==> config.mk <==
export PLATFORM = asap7
export DESIGN_NAME = tdm_demux_4
export DESIGN_NICKNAME = d
export VERILOG_FILES = /design/src/rtl/tdm_demux_4_pkg.sv /design/src/rtl/tdm_slot_ctr.sv /design/src/rtl/tdm_demux_4.sv
export SDC_FILE = /design/constraint.sdc
export NUM_CORES = 1
export LEC_CHECK = 0
export ABC_AREA = 1
export BUFFER_PORTS_ARGS = -buffer_cell BUFx4_ASAP7_75t_R
export CAP_MARGIN = 20
export CORE_ASPECT_RATIO = 0.5
export CORE_UTILIZATION = 45
export CORNER = TC
export CTS_CLUSTER_DIAMETER = 5
export DETAILED_ROUTE_END_ITERATION = 12
export PLACE_DENSITY = 0.71
export REMOVE_ABC_BUFFERS = 1
export SYNTH_ARGS = -nofsm -noshare
export SYNTH_HDL_FRONTEND = slang
export SYNTH_SLANG_ARGS = --single-unit
==> constraint.sdc <==
# times in ps, capacitances in fF
create_clock -name clock -period 190 [get_ports clock]
set_input_delay 19 -clock clock [delete_from_list [all_inputs] [get_ports clock]]
set_output_delay 19 -clock clock [all_outputs]
set_load 1 [all_outputs]
==> src/rtl/tdm_demux_4_pkg.sv <==
// Shared TDM definitions: frame state encoding and slot indices, common to the mux and demux ends.
package tdm_demux_4_pkg;
  localparam int NUM_SLOTS = 4;

  localparam logic [0:0] HUNT   = 1'b0;
  localparam logic [0:0] LOCKED = 1'b1;

  localparam logic [1:0] SLOT0 = 2'd0;
  localparam logic [1:0] SLOT1 = 2'd1;
  localparam logic [1:0] SLOT3 = 2'd3;
endpackage

==> src/rtl/tdm_slot_ctr.sv <==
// 2-bit TDM slot counter: clear on loss of lock, load to slot 1 on a sync capture, else advance per accepted sample.
module tdm_slot_ctr
  import tdm_demux_4_pkg::*;
(
  input  logic       clock,
  input  logic       reset,
  input  logic       clr,
  input  logic       load,
  input  logic       inc,
  output logic [1:0] slot
);

  always_ff @(posedge clock or posedge reset) begin
    if (reset) begin
      slot <= SLOT0;
    end else if (clr) begin
      slot <= SLOT0;
    end else if (load) begin
      slot <= SLOT1;
    end else if (inc) begin
      slot <= slot + 2'd1;
    end
  end

endmodule

==> src/rtl/tdm_demux_4.sv <==
// 4-channel TDM demultiplexer: aligns on slot-0 sync, steers samples into channel registers with
// per-channel/per-frame strobes. One-cycle latency; idle cycles (din_valid=0) are gaps and keep lock.
module tdm_demux_4
  import tdm_demux_4_pkg::*;
#(
  parameter int WIDTH = 8
) (
  input  logic             clock,
  input  logic             reset,
  input  logic [WIDTH-1:0] din,
  input  logic             din_valid,
  input  logic             sync,
  output logic [WIDTH-1:0] ch0,
  output logic [WIDTH-1:0] ch1,
  output logic [WIDTH-1:0] ch2,
  output logic [WIDTH-1:0] ch3,
  output logic [3:0]       ch_valid,
  output logic             frame_valid,
  output logic             locked,
  output logic             sync_err
);

  logic [0:0]       state;
  logic [1:0]       slot;
  logic [WIDTH-1:0] ch_q [NUM_SLOTS];
  logic             accept_sync;
  logic             accept_data;
  logic             miss_sync;

  assign accept_sync = din_valid & sync;
  assign accept_data = din_valid & ~sync & (state == LOCKED) & (slot != SLOT0);
  assign miss_sync   = din_valid & ~sync & (state == LOCKED) & (slot == SLOT0);

  tdm_slot_ctr u_slot_ctr (
    .clock (clock),
    .reset (reset),
    .clr   (miss_sync),
    .load  (accept_sync),
    .inc   (accept_data),
    .slot  (slot)
  );

  // Slots 1..3 can only be reached in order from a sync capture, so reaching slot 3 implies a coherent frame.
  always_ff @(posedge clock or posedge reset) begin
    if (reset) begin
      state       <= HUNT;
      ch_valid    <= '0;
      frame_valid <= 1'b0;
      sync_err    <= 1'b0;
      for (int i = 0; i < NUM_SLOTS; i++) ch_q[i] <= '0;
    end else begin
      ch_valid    <= '0;
      frame_valid <= 1'b0;
      sync_err    <= 1'b0;
      if (accept_sync) begin
        ch_q[SLOT0] <= din;
        ch_valid    <= 4'b0001;
        sync_err    <= (state == LOCKED) && (slot != SLOT0);
        state       <= LOCKED;
      end else if (accept_data) begin
        ch_q[slot]  <= din;
        ch_valid    <= 4'b0001 << slot;
        frame_valid <= (slot == SLOT3);
      end else if (miss_sync) begin
        sync_err <= 1'b1;
        state    <= HUNT;
      end
    end
  end

  assign locked = (state == LOCKED);
  assign ch0    = ch_q[0];
  assign ch1    = ch_q[1];
  assign ch2    = ch_q[2];
  assign ch3    = ch_q[3];

endmodule

==> asap7_excerpts/config.mk <==
# Excerpt of asap7/config.mk
# A value set with ?= is a default, which the design's own settings replace.
export DONT_USE_CELLS          = *x1p*_ASAP7* *xp*_ASAP7*
export DONT_USE_CELLS          += SDF* ICG*
export MIN_ROUTING_LAYER       ?= M2
export MIN_CLK_ROUTING_LAYER   ?= M4
export MAX_ROUTING_LAYER       ?= M7
==> asap7_excerpts/tech.lef <==
# Excerpt of asap7/lef/asap7_tech_1x_201209.lef
LAYER M1
  TYPE ROUTING ;
  DIRECTION VERTICAL ;
  PITCH 0.036 ;
  WIDTH 0.018 ;
END M1
LAYER M2
  TYPE ROUTING ;
  DIRECTION HORIZONTAL ;
  WIDTH 0.018 ;
  PITCH 0.045 0.036 ;
END M2
LAYER M3
  TYPE ROUTING ;
  DIRECTION VERTICAL ;
  PITCH 0.036 ;
  WIDTH 0.018 ;
END M3
LAYER M4
  TYPE ROUTING ;
  DIRECTION HORIZONTAL ;
  PITCH 0.048 ;
  WIDTH 0.024 ;
END M4
LAYER M5
  TYPE ROUTING ;
  DIRECTION VERTICAL ;
  PITCH 0.048 ;
  WIDTH 0.024 ;
END M5
LAYER M6
  TYPE ROUTING ;
  DIRECTION HORIZONTAL ;
  PITCH 0.064 ;
  WIDTH 0.032 ;
END M6
LAYER M7
  TYPE ROUTING ;
  DIRECTION VERTICAL ;
  PITCH 0.064 ;
  WIDTH 0.032 ;
  TYPE ROUTING ;
  DIRECTION VERTICAL ;
END M7
# Excerpt of asap7/lef/asap7sc7p5t_28_R_1x_220121a.lef
SITE asap7sc7p5t
  CLASS CORE ;
  SIZE 0.054 BY 0.270 ;
END asap7sc7p5t
==> asap7_excerpts/setRC.tcl <==
# Excerpt of asap7/setRC.tcl
# kohm/um and fF/um, for estimates until the routed wires are extracted.
set_layer_rc -layer M2 -resistance 4.62311E-02 -capacitance 1.84542E-01
set_layer_rc -layer M3 -resistance 3.63251E-02 -capacitance 1.53955E-01
set_layer_rc -layer M4 -resistance 2.03083E-02 -capacitance 1.89434E-01
set_layer_rc -layer M5 -resistance 1.93005E-02 -capacitance 1.71593E-01
set_layer_rc -layer M6 -resistance 1.18619E-02 -capacitance 1.76146E-01
set_layer_rc -layer M7 -resistance 1.25311E-02 -capacitance 1.47030E-01
set_wire_rc -signal -resistance 3.23151E-02 -capacitance 1.73323E-01
set_wire_rc -clock -resistance 5.13971E-02 -capacitance 1.44549E-01
==> asap7_excerpts/cells.lib <==
/* Parts of the Liberty data used for synthesis and timing (excerpt, values as in the source). It
   holds, for a selection of cell families, the type with the most instances after synthesis of the
   first run. It also covers part of the worst setup path after layout of the first run. Delay
   tables are given for some arcs of that path. The other tables are samples, cut to their first
   index points. Units and nominal conditions, the same in each file, are given once. Everything
   else is left out. */
/* asap7/lib/NLDM/asap7sc7p5t_INVBUF_RVT_TT_nldm_220122.lib.gz */
library (asap7sc7p5t_INVBUF_RVT_TT_nldm_211120) {
  delay_model : table_lookup;
  capacitive_load_unit (1,ff);
  leakage_power_unit : "1pW";
  time_unit : "1ps";
  voltage_unit : "1V";
  input_threshold_pct_fall : 50;
  input_threshold_pct_rise : 50;
  nom_temperature : 25;
  nom_voltage : 0.7;
  output_threshold_pct_fall : 50;
  output_threshold_pct_rise : 50;
  slew_lower_threshold_pct_fall : 10;
  slew_lower_threshold_pct_rise : 10;
  slew_upper_threshold_pct_fall : 90;
  slew_upper_threshold_pct_rise : 90;
  operating_conditions (PVT_0P7V_25C) {
    process : 1;
    temperature : 25;
    voltage : 0.7;
  }
  lu_table_template (delay_template_7x7_x1) {
    variable_1 : input_net_transition;
    variable_2 : total_output_net_capacitance;
  }
  cell (BUFx3_ASAP7_75t_R) {
    area : 0.08748;
    pin (Y) {
      direction : output;
      function : "A";
      max_capacitance : 92.16;
      timing () {
        related_pin : "A";
        timing_sense : positive_unate;
        timing_type : combinational;
        cell_fall (delay_template_7x7_x1) {
          index_1 ("5, 10, 20, 40, 80, 160, 320");
          index_2 ("1.44, 2.88, 5.76, 11.52, 23.04, 46.08, 92.16");
          values ( \
            "16.6395, 18.8667, 22.6254, 29.2754, 41.9648, 67.0208, 116.975", \
            "18.3329, 20.5664, 24.3236, 30.9962, 43.6936, 68.7655, 118.733", \
            "22.0225, 24.2364, 27.9728, 34.4761, 47.1618, 72.2073, 122.171", \
            "28.2286, 30.5576, 34.4179, 41.1153, 53.6814, 78.6843, 128.637", \
            "36.802, 39.3076, 43.3931, 50.3196, 63.009, 88.0221, 137.98", \
            "48.5232, 51.374, 55.7983, 62.9923, 75.8811, 100.929, 150.946", \
            "64.3952, 67.6884, 72.6856, 80.5673, 93.6845, 118.575, 168.232" \
          );
        }
      }
    }
    pin (A) {
      direction : input;
      capacitance : 0.62959;
      rise_capacitance : 0.62959;
      fall_capacitance : 0.629566;
    }
  }
  cell (INVx1_ASAP7_75t_R) {
    area : 0.04374;
    leakage_power () {
      value : 51.1588;
    }
    pin (Y) {
      direction : output;
      function : "!A";
      max_capacitance : 46.08;
    }
    pin (A) {
      direction : input;
      capacitance : 0.619928;
      rise_capacitance : 0.619928;
      fall_capacitance : 0.619647;
    }
  }
}
/* asap7/lib/NLDM/asap7sc7p5t_OA_RVT_TT_nldm_211120.lib.gz */
library (asap7sc7p5t_OA_RVT_TT_nldm_211120) {
  cell (OAI21x1_ASAP7_75t_R) {
    area : 0.11664;
    leakage_power () {
      value : 140.085;
    }
    pin (Y) {
      direction : output;
      function : "(!A1 * !A2) + (!B)";
      max_capacitance : 46.08;
    }
    pin (A1) {
      direction : input;
      capacitance : 1.1124;
      rise_capacitance : 1.1124;
      fall_capacitance : 1.09705;
    }
    pin (A2) {
      direction : input;
      capacitance : 0.952497;
      rise_capacitance : 0.952497;
      fall_capacitance : 0.952422;
    }
    pin (B) {
      direction : input;
      capacitance : 1.25069;
      rise_capacitance : 1.24855;
      fall_capacitance : 1.25069;
    }
  }
}
/* asap7/lib/NLDM/asap7sc7p5t_SEQ_RVT_TT_nldm_220123.lib */
library (asap7sc7p5t_SEQ_RVT_TT_nldm_220123) {
  power_lut_template (passive_power_template_7x1) {
    variable_1 : input_transition_time;
  }
  cell (DFFASRHQNx1_ASAP7_75t_R) {
    area : 0.37908;
    leakage_power () {
      value : 288.555;
    }
    pin (QN) {
      direction : output;
      function : "IQN";
      max_capacitance : 46.08;
    }
    pin (CLK) {
      direction : input;
      capacitance : 0.462899;
      rise_capacitance : 0.462899;
      fall_capacitance : 0.461096;
      internal_power () {
        when : "(!D * !RESETN * !SETN * !QN)";
        rise_power (passive_power_template_7x1) {
          index_1 ("5, 10");
          values ( \
            "0.267014, 0.264108" \
          );
        }
      }
    }
    pin (D) {
      direction : input;
      capacitance : 0.561679;
      rise_capacitance : 0.561679;
      fall_capacitance : 0.558755;
    }
    pin (RESETN) {
      direction : input;
      capacitance : 0.73979;
      rise_capacitance : 0.73979;
      fall_capacitance : 0.737324;
    }
    pin (SETN) {
      direction : input;
      capacitance : 1.07945;
      rise_capacitance : 1.07724;
      fall_capacitance : 1.07945;
    }
    ff (IQN,IQNN) {
      clear : "!SETN";
      clocked_on : "CLK";
      next_state : "!D";
      preset : "!RESETN";
    }
  }
}
/* asap7/lib/NLDM/asap7sc7p5t_SIMPLE_RVT_TT_nldm_211120.lib.gz */
library (asap7sc7p5t_SIMPLE_RVT_TT_nldm_211120) {
  lu_table_template (delay_template_7x7_x1) {
    variable_1 : input_net_transition;
    variable_2 : total_output_net_capacitance;
  }
  cell (NAND3x1_ASAP7_75t_R) {
    area : 0.16038;
    pin (Y) {
      direction : output;
      function : "(!A) + (!B) + (!C)";
      max_capacitance : 46.08;
      timing () {
        related_pin : "C";
        timing_sense : negative_unate;
        timing_type : combinational;
        cell_fall (delay_template_7x7_x1) {
          index_1 ("5, 10, 20, 40, 80, 160, 320");
          index_2 ("0.72, 1.44, 2.88, 5.76, 11.52, 23.04, 46.08");
          values ( \
            "8.98419, 11.025, 15.0662, 23.1129, 39.1768, 71.2903, 135.453", \
            "10.2093, 12.2665, 16.32, 24.3774, 40.4482, 72.559, 136.72", \
            "11.9263, 14.1592, 18.3681, 26.4373, 42.5182, 74.6238, 138.799", \
            "14.2507, 16.7711, 21.4005, 29.9512, 46.1437, 78.2682, 142.444", \
            "17.0553, 20.2174, 25.7189, 35.3812, 52.5963, 85.1396, 149.355", \
            "19.2077, 23.7059, 30.9937, 42.9956, 62.8833, 98.0718, 162.769", \
            "18.0246, 24.7019, 35.4982, 52.0022, 77.2179, 117.844, 188.809" \
          );
        }
      }
    }
    pin (A) {
      direction : input;
      capacitance : 1.29358;
      rise_capacitance : 1.29249;
      fall_capacitance : 1.29358;
    }
    pin (B) {
      direction : input;
      capacitance : 1.26033;
      rise_capacitance : 1.26033;
      fall_capacitance : 1.20717;
    }
    pin (C) {
      direction : input;
      capacitance : 1.208;
      rise_capacitance : 1.208;
      fall_capacitance : 1.14982;
    }
  }
}
=== Word level (Yosys, flattened, before mapping) ===
Cells that the tools add are included.

* Shift operators: 1
* $add $sub $neg: 1
* Bitwise gates (word level): 8
* Div/mod/pow operators: 0
* Order comparisons: 2
* Reductions and logical operators: 9
* Equality and inequality tests: 2
* Multiply operators: 0
* Multiplexer cells: 18

{| class="wikitable"
|+ Operator list
! kind !! number
|-
| bitwise mux 32 bit || 1
|-
| 2-to-1 mux 32 bit || 1
|-
| demux 8 bit (select 2 bit) || 1
|-
| 2-to-1 mux 8 bit || 2
|-
| 2-to-1 mux 1 bit || 8
|-
| 2-to-1 mux 4 bit || 2
|-
| 2-to-1 mux 2 bit || 3
|-
| nonzero test 2 bit || 3
|-
| AND 1 bit || 5
|-
| AND reduction 2 bit || 2
|-
| left shift 1 x 2 -> 4 bit, first input constant || 1
|-
| >= comparator 3 bit, second input constant || 1
|-
| less-than comparator 3 x 1 -> 1 bit, second input constant || 1
|-
| inverter 2 -> 3 bit || 1
|-
| nonzero test 3 bit || 1
|-
| adder 2 x 1 -> 2 bit, second input constant || 1
|-
| equality test 2 bit, second input constant || 1
|-
| logical AND 1 bit || 2
|-
| zero test 2 bit || 1
|-
| inequality test 2 bit, second input constant || 1
|-
| inverter 1 bit || 2
|}

* Register bits after elaboration: 41
* Output and inout port bits: 39
* Latch bits: 0
* Bits in writable memories: 0
* Memories kept: 0
* Input bits: 12
* ROM bits: 0
* Logic and storage cells: 50

=== Longest topological paths before layout ===
Gate-level depths: netlist of the first run.

* Depth in word-level cells: 8
* Gate-level depth with buffers: 6
* Depth with buffers taken out: 5

=== Modules after synthesis ===
From an unflattened synthesis of the first run, not the netlist that was laid out.

* Cell total of the unflattened synthesis: 193
* Area total of the unflattened synthesis: 29.189 um^2

{| class="wikitable"
|+ Modules (own cells, without submodules)
! module !! area each (um^2) !! cells an instance !! seq. area each (um^2) !! instances
|-
| tdm_demux_4 || 27.250 || 179 || 14.405 || 1
|-
| tdm_slot_ctr || 1.939 || 14 || 0.758 || 1
|}

=== Worst setup path after synthesis of the first run ===
Ideal clock, no wire load.

* Path kind: reg2reg
* Start point: register u_slot_ctr.slot[0]
* End point: register ch_q, in the netlist ch2[0]
* Period minus slack after synthesis: 212.8 ps
* Buffers on the path: 0
* Cell stages (with the launch flop): 6
* Required time: 168.9 ps
* Setup time: 21.1 ps
* Setup slack: -22.8 ps
* Arrival time: 191.6 ps
* Cells stage by stage: DFFASRHQNx1 > INVx4 > NOR2x2 > INVx3 > OAI21x1 > NAND2x2

* Word-level cells in the longest chain between the ends: 6
* Elaborated cells on any way between the ends: 10
* Classes of those cells: order compare: 2; mux: 3; bitwise: 2; reduce/logical: 3

{| class="wikitable"
|+ RTL lines
! element !! line !! RTL
|-
| start: declaration || tdm_slot_ctr.sv:10 || <nowiki>output logic [1:0] slot</nowiki>
|-
| start signal: assignment || tdm_slot_ctr.sv:21 || <nowiki>slot <= slot + 2'd1;</nowiki>
|-
| inverter 2 -> 3 bit (implied by the code) || tdm_demux_4.sv:61 || <nowiki>ch_q[slot] <= din;</nowiki>
|-
| >= comparator 3 bit (implied by the code) or less-than comparator 3 x 1 -> 1 bit (tied branches) || tdm_demux_4.sv:61 ||
|-
| logical AND 1 bit (implied by the code) || tdm_demux_4.sv:61 ||
|-
| 2-to-1 mux 8 bit (implied by the code) || tdm_demux_4.sv:61 ||
|-
| demux 8 bit (select 2 bit) || tdm_demux_4.sv:61 ||
|-
| bitwise mux 32 bit || tdm_demux_4.sv:61 ||
|-
| end signal: indexed assignment || tdm_demux_4.sv:56 || <nowiki>ch_q[SLOT0] <= din;</nowiki>
|-
| end signal: indexed assignment || tdm_demux_4.sv:61 ||
|-
| end: declaration || tdm_demux_4.sv:25 || <nowiki>logic [WIDTH-1:0] ch_q [NUM_SLOTS];</nowiki>
|}

Parallel ways exist; a longest one is shown, timed or not.
A chain may end at the register's enable or synchronous reset.

=== Final worst setup path of the first run ===
* Start point: register u_slot_ctr.slot[0]
* End point: register ch_q, in the netlist ch3[2]

The elaborated chain is that of the path after synthesis.

=== Use of the excerpt's cells after synthesis of the first run ===
{| class="wikitable"
|+ Instances and area
! library cell !! number !! area of all instances (um^2)
|-
| DFFASRHQNx1 || 40 || 15.163
|-
| INVx1 || 40 || 1.750
|-
| OAI21x1 || 26 || 3.033
|-
| NAND3x1 || 25 || 4.010
|-
| BUFx3 || 4 || 0.350
|-
| types not in the excerpt (20) || 73 || 7.990
|-
| all cells || 208 || 32.295
|}

=== Cell delays on the worst setup path of the routed design of the first run ===
Loads are pin plus wire capacitance. Wire resistance can move a delay away from a plain table lookup.

* Path kind: reg2reg
* Launch clock arrival: 55.9 ps

{| class="wikitable"
|+ Arcs
! library cell !! timing arc !! edge in and out !! input wire delay (ps) !! slew at the input (ps) !! load capacitance (fF) !! cell delay (ps)
|-
| DFFASRHQNx1 || CLK -> QN || rise -> fall || 0.0 || 23.6 || 3.09 || 74.2
|-
| BUFx3 || A -> Y || fall -> fall || 0.2 || 40.0 || 5.17 || 33.3
|-
| NOR2x2 || B -> Y || fall -> rise || 0.6 || 18.0 || 4.78 || 19.1
|-
| BUFx12f || A -> Y || rise -> rise || 0.2 || 27.0 || 16.14 || 25.5
|-
| NAND3x1 || C -> Y || rise -> fall || 1.7 || 19.8 || 1.43 || 14.0
|-
| NAND2x1 || B -> Y || fall -> rise || 0.3 || 16.1 || 0.70 || 12.0
|}

* Arrival time: 236.9 ps
* Required time: 228.5 ps
* Setup slack: -8.4 ps

==> results of run 1 <==
[metal layers]
metal | global-route usage | wire (µm)
M2 | 0.167 | 230
M3 | 0.146 | 326
M4 | 0.0189 | 53
M5 | 0.0296 | 34
M6 | 0 | 0
M7 | 0 | 0
[stage by stage]
stage | std cells | hold WS (ps)
after floorplan | 236 | 27.6
after global placement | 354 | 60.1
after detailed placement | 354 | 60.6
after CTS | 374 | 1.76
after global routing | 375 | 1.99
final | 375 | 3.04
[worst max-delay path: cells and delay by family, from the launching register on]
family | cells | cell delay, ps
and+or+nand+nor | 3 | 45
DFF | 1 | 74
buffers and inverters | 2 | 59
[state kept, by name (all words and copies together), names as in the netlist]
name and count:
ch3 8, ch_valid 4, ch0 8, locked 1
u_slot_ctr.slot 2, ch1 8, sync_err 1, ch2 8
[layout make-up]
type,count,share of cell area
clock buffers,7,0.0177
flip-flops and latches,40,0.341
repair buffers,90,0.209
well taps,42,0.0275
inverters,47,0.0521
multi-input cells,109,0.314
tie cells,40,0.0393
[worst paths after layout]
| kind | startpoint | cells after the start | slack (ps) | to |
|---|---|---|---|---|
| max in group asynchronous | reset | 3 | 144 | ch3[2]$_DFFE_PP0P_ |
| hold / removal | sync | 3 | 3 | sync_err$_DFF_PP0_ |
| setup / recovery | u_slot_ctr.slot[0]$_DFFE_PP0P_ | 5 | -8 | ch3[2]$_DFFE_PP0P_ |
| setup reg to reg | u_slot_ctr.slot[0]$_DFFE_PP0P_ | 5 | -8 | ch3[2]$_DFFE_PP0P_ |
| hold reg to reg | ch3[3]$_DFFE_PP0P_ | 3 | 66 | ch3[3]$_DFFE_PP0P_ |
| min in group asynchronous | reset | 3 | 5 | ch_valid[1]$_DFF_PP0_ |
[layout by cell type (no fill, tap or decap)]
cell	n
BUFx4	55
INVx1	40
DFFASRHQNx1	40
TIEHIx1	40
OAI21x1	26
NAND3x1	21
BUFx3	20
NAND2x1	17
NAND2x2	11
BUFx6f	11
AO21x1	9
BUFx2	9
AND3x1	8
NAND3x2	5
NOR2x1	4
NOR2x2	3
INVx2	2
INVx5	2
AOI21x1	2
INVx4	2
NOR3x2	1
INVx3	1
AND2x2	1
OAI22x1	1
BUFx10	1
BUFx12f	1
[synth_stat cells (all sizes together)]
library cell,n
NOR3,1
AND2,1
INV,47
AO21,9
OAI21,26
BUF,11
TIEHI,1
OAI22,1
AOI21,2
AND3,8
NAND3,26
NAND2,28
NOR2,7
DFFASRHQN,40
[cells by family (layout without fill, tap and decap cells)]
kind of cell / count (synthesis) / in the layout / synth area share
AND/OR/NAND/NOR: 71 / 71 / 0.283
flip-flops: 40 / 40 / 0.470
AO/OA/AOI/OAI: 38 / 38 / 0.130
buffers and inverters: 58 / 144 / 0.116
other: 1 / 40 / 0.00135
[where the power goes]
group          internal [µW]  switching (µW)  total [µW]
registers                341            28.1         370
logic                    293             327         620
clock network           75.0            80.6         156
total                    710             436        1150
[what timing repair did]
item	in CTS	in global routing
endpoints found under the hold margin	13	0
setup buffers	4	1
gates resized for setup	10	2
pin swaps	9	5
cloned	1	0
hold buffers	8	0
endpoints found under the setup margin	28	29
==> run summary, run 1 <==
The flow ran to the end, but the final reports show violations. The checks that failed: negative setup slack. After clock tree synthesis, the clock-pin slew on the worst setup and hold paths is 24 ps. The number of warning messages in the yosys log is 1.

The number of global-route vias before repair is 2141. The delay of the slowest cell on the worst path came out at 74 ps. In the final layout, the share of cells above drive strength 1 is 0.375. STA puts the critical path data required time at 229 ps. The clock sink count is 40. The half-perimeter wire length of the detailed placement result is 478 µm. The floorplan row count is 21.

The combined area of all synthesized cells came out at 32.3 µm². The sequential cell area came out at 15.2 µm². The total power per unit cell area came out at 25700 nW/µm².

The floorplan step set the die width to 14.0 µm. Of the synthesized area, sequential elements account for 0.470. In this run the cell area measured after placement is 41.7 µm². In the final timing run, aggregate negative setup slack is -115 ps. The number of instances in the synthesized netlist came out at 208.

The maximum level of the CTS H-tree came out at 2. The fmax came out at 5040 MHz. In the global route stage, overall resource usage came out at 0.0736. The maximum VDD drop came out at 7.52 mV. The type of the worst min-delay path is primary input to flip-flop. The finished cells cover 44.5 µm². The routed design could run at a clock period as short as 198 ps. The worst setup path is of the flip-flop to flip-flop kind. The area growth from synthesis to layout is 37.9%. After layout, the worst setup slack is -8.37 ps.

The die span in y is 7.99 µm. Between clock sinks in the finished design, the worst skew comes to 3.24 ps. At the end of routability-driven placement, the weighted congestion stood at 0.523. The slew of the pin with the lowest slew margin is 132 ps. For this configuration, the core starts out at a cell density of 0.477.

By area the synthesized netlist is led by DFFASRHQNx1 (47%), NAND3x1 (12%), OAI21x1 (9.4%). The share of Yosys cell area claimed by the top area cell type is 0.470. The via count came out at 2244.

The mean instance size in the synthesized netlist is 0.155 µm². The final-report hold violation count came out at 0. The largest fanout on the critical path is 8.

The final antenna-violating net count is 0. The number of max-slew violations in the final report came out at 0. The area of the core is 67.7 µm². After detailed routing, the number of remaining DRC violations is 0. The clock tree root driver cell is BUFx4. The multi-input combinational cell area came out at 14.0 µm². The number of ports placed on the die boundary is 51. The maximum buffer depth of the clock tree came out at 2.

The worst slew margin relative to its limit came out at 0.587. STA classifies the critical path endpoint as a flip-flop. The number of iterations in the first detailed-routing pass is 4. TritonCTS built the clock tree. The overall power of the completed layout came out at 1150 µW.

The total overflow left after global routing is 0. At the later pin of the worst-skew pair, clock insertion delay measures 56 ps. The via count normalized by instance count is 5.98. The number of distinct standard cells referenced by the synthesized netlist is 25. The global-route wire length before repair came out at 1060 µm. The worst setup path is launched from a flip-flop. Walking the worst path, the cells encountered are BUFx3, NOR2x2, BUFx12f, NAND3x1, NAND2x1. The final core utilization is 0.658. After detailed routing, the average wire length per cell comes to 1.72 µm. The quantity of I/O buffers inserted on ports came out at 50.

The final antenna diode count is 0. The detailed-route wire length is 645 µm. Clock tree synthesis inserted a total of 5 buffers. The arrival time of the worst setup path came out at 237 ps. Setup repair after global routing could not meet its margin everywhere.

The number of fill cells came out at 354. The synthesized design contains 40 register bits. Entering global routing, the biggest net connects 41 pins. For this block, the initial DRC count from the detailed router was 27. The biggest area contributor in the post-synthesis netlist is DFFASRHQNx1. The number of nets in the final layout is 345. The setup slack at placement is -5.93 ps. Among all stages on the critical path, the largest delay is contributed by DFFASRHQNx1. The floorplan step defined a die boundary enclosing 112 µm². Setup violations remaining at the end of the flow were counted as 29. Summed over all cells, the static leakage comes to 0.0319 µW. In the finished design, the share of the clock period the worst path needs comes to 1.04. The max-capacitance violation count came out at 0.
No activity file was read; power rests on OpenSTA's default activity.
==> run 2: changes to the inputs <==
--- a/config.mk
+++ b/config.mk
@@ -14,7 +14,6 @@
 export CTS_CLUSTER_DIAMETER = 5
 export DETAILED_ROUTE_END_ITERATION = 12
 export PLACE_DENSITY = 0.71
-export REMOVE_ABC_BUFFERS = 1
 export SYNTH_ARGS = -nofsm -noshare
 export SYNTH_HDL_FRONTEND = slang
 export SYNTH_SLANG_ARGS = --single-unit
==> run 2 against run 1 <==
The run still ends with negative setup slack unresolved. Combinational power up 4.4%. Die area unchanged. Sequential power about the same. Non-clock buffer count unchanged. Via count down 1.9%. Clock-buffer cell count unchanged. Core utilization up 2.5 points. Largest cell class is now multi-input gates. Largest power group unchanged.
==> run summary, run 2 (synthesized netlist as in run 1, its figures left out) <==
Outcome: finished, violations left (unchanged). Violations in the final reports: negative setup slack (unchanged). The die span in y is 7.99 µm (unchanged).

The time the worst path needs with I/O delays and setup was 207 ps (was 198 ps). The final antenna-violating net count came to 0 (unchanged). The ratio of final minimum period to clock period is 1.09 (was 1.04). The final antenna diode count is 0 (unchanged). The maximum level of the CTS H-tree was 2 (unchanged). The total track usage came out at 0.0787 (was 0.0736). The number of ports placed on the die boundary came to 51 (unchanged).

The total of endpoints with negative setup slack in the final report is 28 (was 29). The final-report hold violation count came out at 0 (unchanged). The clock latency on the worst-skew pair came out at 56 ps (about the same). The number of fill cells came out at 338 (was 354). The most common cell after layout, fill and taps aside is BUFx4 (unchanged). The slew of the pin with the lowest slew margin is 134 ps (was 132 ps). The floorplan row count is 21 (unchanged).

The area of the die is 112 µm² (unchanged). The total overflow reported by the global router came to 0 (unchanged). The number of buffers inserted during clock tree synthesis came out at 5 (unchanged). The clock network power share came out at 0.143 (was 0.136).

The required time reported for the critical path endpoint is 231 ps (was 229 ps). The maximum VDD drop is 8.35 mV (was 7.52 mV). The largest net degree at the start of global routing was 41 (unchanged).

The TritonCTS clock tree is done (unchanged). The final setup slack of the worst path is -16.6 ps (was -8.37 ps). The number of nets in the final layout came to 345 (unchanged). The final clock skew came out at 2.92 ps (was 3.24 ps). The non-filler instance count after layout is 376 (was 375). The largest fanout on the critical path came out at 6 (was 8).

The area of the core came out at 67.7 µm² (unchanged). The type of the worst min-delay path was primary input to asynchronous set/reset pin (was primary input to flip-flop). The detailed-route wire length came out at 650 µm (was 645 µm). The number of max-slew violations in the final report came out at 0 (unchanged).

The number of global-route vias before repair came out at 2212 (was 2141). The maximum buffer depth of the clock tree is 2 (unchanged). The clock tree root driver cell is BUFx4 (unchanged). The global-route wire length before repair came out at 1110 µm (was 1060 µm).

The detailed-route DRC error count is 0 (unchanged). The clock sink count came out at 40 (unchanged). The horizontal extent of the die is 14.0 µm (unchanged). The relative contribution of sequential cells to total power is 0.311 (was 0.323). The endpoint class of the critical path is a flip-flop (unchanged).

The max-capacitance violation count came out at 0 (unchanged). The via count normalized by instance count is 5.86 (was 5.98). The fmax came out at 4840 MHz (was 5040 MHz). The kind of launch point of the worst setup path is a flip-flop (unchanged). The half-perimeter wire length of the detailed placement result came out at 478 µm (about the same). The type of the worst setup path is flip-flop to flip-flop (unchanged). The cell internal power dissipation came out at 729 µW (was 710 µW). The per-cell routed wire length was 1.73 µm (was 1.72 µm). The share of cells above drive strength 1 came to 0.410 (was 0.375).

The via count came out at 2202 (was 2244). The overall power of the completed layout is 1190 µW (was 1150 µW). The leakage power figure came out at 0.0331 µW (was 0.0319 µW). The number of iterations in the first detailed-routing pass came out at 3 (was 4).

The last weighted congestion value of the routability-driven placer came out at 0.517 (was 0.523). The combinational share of power came out at 0.546 (was 0.542). The total power per unit cell area came to 25700 nW/µm² (about the same). The arrival time of the worst setup path came out at 247 ps (was 237 ps).

The worst slew margin relative to its limit came out at 0.581 (was 0.587). The post-placement cell count is 353 (was 354). The initial core utilization is 0.477 (unchanged).

Commonest non-fill, non-tap cells in the layout: BUFx4 (54), INVx1 (40), DFFASRHQNx1 (40), TIEHIx1 (40), OAI21x1 (26) (was BUFx4 (55), INVx1 (40), DFFASRHQNx1 (40), TIEHIx1 (40), OAI21x1 (26)). The net load switching power came out at 457 µW (was 436 µW). The violation count after the first detailed-route iteration is 61 (was 27). The clock slew seen by the registers of the worst setup and hold paths came out at 24 ps (about the same).

The quantity of I/O buffers inserted on ports was 50 (unchanged). Setup repair after global routing missed its margin: yes (unchanged). The area growth from synthesis to layout is 43.1% (was 37.9%). The switching part of the total was 0.385 (was 0.380).
## run 2: cell count changes in the layout (fill, tap and decap cells not counted), sizes merged
cell,before,now
INV,47,48
## run 2: cell type report
type | instances | area (µm²) | share of cell area
Clock buffer | 7 | 0.860 | 0.0186
Clock inverter | 1 | 0.0729 | 0.00158
Inverter | 47 | 2.35 | 0.0508
Multi-Input combinational cell | 109 | 15.5 | 0.335
Sequential cell | 40 | 15.2 | 0.328
Tap cell | 42 | 1.22 | 0.0265
Tie cell | 40 | 1.75 | 0.0379
Timing Repair Buffer | 90 | 9.29 | 0.201
## run 2: power by group through the flow
stage	registers (µW)	clock network (µW)	logic, µW
finish	369	170	647
global placement	375	0	580
global route	374	179	679
detailed placement	376	0	589
floorplan	379	0	358
CTS	369	171	646
## run 2: repair_timing
| action | CTS | global route |
|---|---|---|
| hold buffers | 8 | 0 |
| setup buffers | 4 | 1 |
| setup endpoints to repair | 26 | 26 |
| gates cloned | 2 | 0 |
| pin swaps | 25 | 6 |
| gates resized for setup | 28 | 2 |
| hold endpoints to repair | 20 | 0 |
## run 2: path summary, 6_finish.rpt
kind / from / endpoint / slack (ps) / depth (start not counted)
hold / removal: reset / ch_valid[3]$_DFF_PP0_ / 3 / 3
setup / recovery: locked$_DFFE_PP0P_ / ch3[6]$_DFFE_PP0P_ / -17 / 6
min in group clock: din[0] / ch2[0]$_DFFE_PP0P_ / 10 / 4
max in group asynchronous: reset / ch1[4]$_DFFE_PP0P_ / 145 / 3
setup reg to reg: locked$_DFFE_PP0P_ / ch3[6]$_DFFE_PP0P_ / -17 / 6
hold reg to reg: ch3[4]$_DFFE_PP0P_ / ch3[4]$_DFFE_PP0P_ / 66 / 3
## run 2: worst max-delay path, stage by stage (launching register included)
cell and delay, ps:
DFFASRHQNx1 65, BUFx6f 25, BUFx6f 18, NOR3x2 21
BUFx6f 32, NAND3x2 14, NAND2x2 13
## run 2: stage by stage
step / setup slack (ps) / util / cell area (µm²) / TNS, ps / hold WS, ps
final: -16.6 / 0.683 / 46.2 / -346 / 3.22
after global routing: -26.3 / 0.683 / 46.2 / -573 / 7.15
after CTS: -17.9 / 0.678 / 45.9 / -343 / 8.85
after detailed placement: -9.05 / 0.613 / 41.5 / -125 / 60.5
after global placement: -3.70 / 0.613 / 41.5 / -34.3 / 60.0
after floorplan: -18.5 / - / 34.1 / -437 / 27.3
## run 2: per-layer routing
metal,up-vias,global-route usage,routed length [µm]
M1,832,-,-
M2,1206,0.181,238
M6,0,0,0
M7,-,0,0
M3,125,0.151,320
M4,39,0.0232,53
M5,0,0.0333,37
==> run 3: changes to the inputs <==
--- a/config.mk
+++ b/config.mk
@@ -9,11 +9,12 @@
 export BUFFER_PORTS_ARGS = -buffer_cell BUFx4_ASAP7_75t_R
 export CAP_MARGIN = 20
 export CORE_ASPECT_RATIO = 0.5
-export CORE_UTILIZATION = 45
+export CORE_UTILIZATION = 50
 export CORNER = TC
 export CTS_CLUSTER_DIAMETER = 5
 export DETAILED_ROUTE_END_ITERATION = 12
-export PLACE_DENSITY = 0.71
+export PLACE_DENSITY = 0.78
+export REMOVE_ABC_BUFFERS = 1
 export SYNTH_ARGS = -nofsm -noshare
 export SYNTH_HDL_FRONTEND = slang
 export SYNTH_SLANG_ARGS = --single-unit
==> run 3 against run 2 <==
The flow still finishes with violations (negative setup slack). Setup slack improved by 6.2 ps. Final cell count decreased by 1.3%. Via count decreased by 1.0%. First-iteration DRC count increased by 23%. Largest cell class is now registers. Die area decreased by 8.1%. Clock-buffer cell count increased by 1.
==> run summary, run 3 (synthesized netlist as in run 1, its figures left out) <==
Outcome: finished, violations left (unchanged). Violations in the final reports: negative setup slack (unchanged). The largest net degree at the start of global routing is 41 (unchanged). The area growth from synthesis to layout is 36.9% (was 43.1%). The number of max-slew violations in the final report is 0 (unchanged). The ratio of final minimum period to clock period was 1.05 (was 1.09). The last weighted congestion value of the routability-driven placer came out at 0.505 (was 0.517). The clock latency on the worst-skew pair is 56 ps (about the same). The number of global-route vias before repair was 2128 (was 2212). The number of nets in the final layout came out at 342 (was 345). The placed standard-cell area is 41.3 µm² (was 41.5 µm²). The final-report hold violation count is 0 (unchanged). The floorplan row count is 20 (was 21). The die span in y is 7.68 µm (was 7.99 µm). The worst hold path begins at sync. The area of the die came out at 103 µm² (was 112 µm²).

The time the worst path needs with I/O delays and setup is 200 ps (was 207 ps). The arrival time of the worst setup path came out at 240 ps (was 247 ps). The violation count after the first detailed-route iteration came out at 75 (was 61).

The initial core utilization was 0.530 (was 0.477). The maximum VDD drop came out at 14.7 mV (was 8.35 mV). The total power per unit cell area came out at 26700 nW/µm² (was 25700 nW/µm²). The final core utilization came to 0.725 (was 0.683).

The reg2reg setup slack is -10 ps (was -17 ps). The number of buffers inserted during clock tree synthesis was 5 (unchanged). The kind of launch point of the worst setup path was a flip-flop (unchanged). The worst hold path was traced through 3 stages.

The endpoint of the worst-slack reg-to-reg timing path is ch3[6]$_DFFE_PP0P_ (unchanged). The startpoint of the worst-slack reg-to-reg timing path is locked$_DFFE_PP0P_ (unchanged). The clock slew seen by the registers of the worst setup and hold paths came out at 24 ps (about the same).

The per-cell routed wire length is 1.72 µm (was 1.73 µm). The horizontal extent of the die came to 13.4 µm (was 14.0 µm). The number of iterations in the first detailed-routing pass came to 3 (unchanged).

The TritonCTS clock tree was done (unchanged). The global-route wire length before repair is 1060 µm (was 1110 µm). Setup repair after global routing missed its margin: yes (unchanged). The maximum buffer depth of the clock tree was 2 (unchanged). The setup TNS is -182 ps (was -346 ps). The destination of the worst hold path is sync_err$_DFF_PP0_. The leakage power figure was 0.0316 µW (was 0.0331 µW). The detailed-route wire length is 638 µm (was 650 µm). Commonest non-fill, non-tap cells in the layout: BUFx4 (54), INVx1 (40), DFFASRHQNx1 (40), TIEHIx1 (40), OAI21x1 (26) (unchanged). The type of the worst min-delay path is primary input to flip-flop (was primary input to asynchronous set/reset pin). The clock sink count is 40 (unchanged). The depth of the most critical reg-to-reg path came to 6 (unchanged).

The fmax came to 4990 MHz (was 4840 MHz). The clock tree root driver cell is BUFx4 (unchanged). The final antenna-violating net count is 0 (unchanged). The final standard cell area without fillers came out at 44.2 µm² (was 46.2 µm²). The largest fanout on the critical path is 18 (was 6).

The total overflow reported by the global router is 0 (unchanged). The number of ports placed on the die boundary was 51 (unchanged). The worst hold slack after final layout is 0.236 ps (was 3.22 ps).

The final antenna diode count came out at 0 (unchanged). The type of the worst setup path is flip-flop to flip-flop (unchanged). The quantity of I/O buffers inserted on ports came out at 50 (unchanged). The maximum level of the CTS H-tree came out at 2 (unchanged). The total track usage came to 0.0820 (was 0.0787). The area of the core is 60.9 µm² (was 67.7 µm²). The most common cell after layout, fill and taps aside is BUFx4 (unchanged). The share of cells above drive strength 1 came out at 0.363 (was 0.410).

The total of endpoints with negative setup slack in the final report came out at 29 (was 28). The worst slew margin relative to its limit is 0.769 (was 0.581). The via count is 2179 (was 2202). The final setup slack of the worst path is -10.4 ps (was -16.6 ps). The required time reported for the critical path endpoint came to 229 ps (was 231 ps).

The detailed-route DRC error count is 0 (unchanged). The endpoint class of the critical path was a flip-flop (unchanged). The final clock skew came out at 3.72 ps (was 2.92 ps). The via count normalized by instance count came out at 5.87 (was 5.86). The half-perimeter wire length of the detailed placement result is 469 µm (was 478 µm). The max-capacitance violation count came out at 0 (unchanged).

The slew of the pin with the lowest slew margin is 73.8 ps (was 134 ps).
[run 3: worst max-delay path: stages, from the launching register on]
cell	delay, ps
DFFASRHQNx1	63
BUFx6f	25
INVx5	10
NAND3x2	19
BUFx12f	28
OAI21x1	17
NAND2x2	14
[run 3: final cells by class]
cell class,instances,area [µm²]
fill,292,16.7
sequential,40,15.2
multi-input combinational,109,13.7
timing repair buffer,86,8.95
inverter,47,2.35
tie,40,1.75
tap,40,1.17
clock buffer,8,1.09
timing repair inverter,1,0.0729
[run 3: worst max-delay path by stage]
| stage | end | cells after the start | slack (ps) | startpoint |
|---|---|---|---|---|
| 2_1_floorplan | locked$_DFFE_PP0P_ | 4 | -57 | locked$_DFFE_PP0P_ |
| 3_3_place_gp | ch3[6]$_DFFE_PP0P_ | 6 | -3 | locked$_DFFE_PP0P_ |
| 3_5_place_dp | ch1[0]$_DFFE_PP0P_ | 6 | -9 | locked$_DFFE_PP0P_ |
| 4_1_cts | ch2[0]$_DFFE_PP0P_ | 6 | -8 | locked$_DFFE_PP0P_ |
| 5_1_grt | ch2[0]$_DFFE_PP0P_ | 6 | -14 | locked$_DFFE_PP0P_ |
| 6_report | ch3[6]$_DFFE_PP0P_ | 6 | -10 | locked$_DFFE_PP0P_ |
[run 3: per-layer routing]
metal / share of wire / vias up / global-route usage / wire length [µm]
M1: - / 839 / - / -
M2: 0.36 / 1180 / 0.185 / 229
M3: 0.52 / 115 / 0.172 / 331
M4: 0.074 / 45 / 0.0214 / 47
M5: 0.045 / 0 / 0.0225 / 29
M6: 0 / 0 / 0 / 0
M7: 0 / - / 0 / 0
[run 3: report_power, final]
group / total, µW / internal (µW) / switching [µW]
clock: 189 / 109 / 80.3
combinational: 623 / 298 / 325
sequential: 370 / 341 / 28.2
total: 1180 / 749 / 434
[run 3: stage by stage]
stage / setup slack [ps] / instances / power (µW)
global route: -14.1 / 371 / 1230
global placement: -2.50 / 348 / 961
finish: -10.4 / 371 / 1180
CTS: -7.69 / 367 / 1170
floorplan: -57.1 / 236 / 722
detailed placement: -9.46 / 348 / 973
[run 3: repair_timing]
action / 4_1_cts / 5_1_grt
endpoints found under the hold margin: 54 / 2
pin swaps: 2 / 5
resized for setup: 5 / 5
hold buffers: 8 / 1
setup buffers: 3 / 2
setup endpoints to repair: 27 / 28
gates cloned: 0 / 1
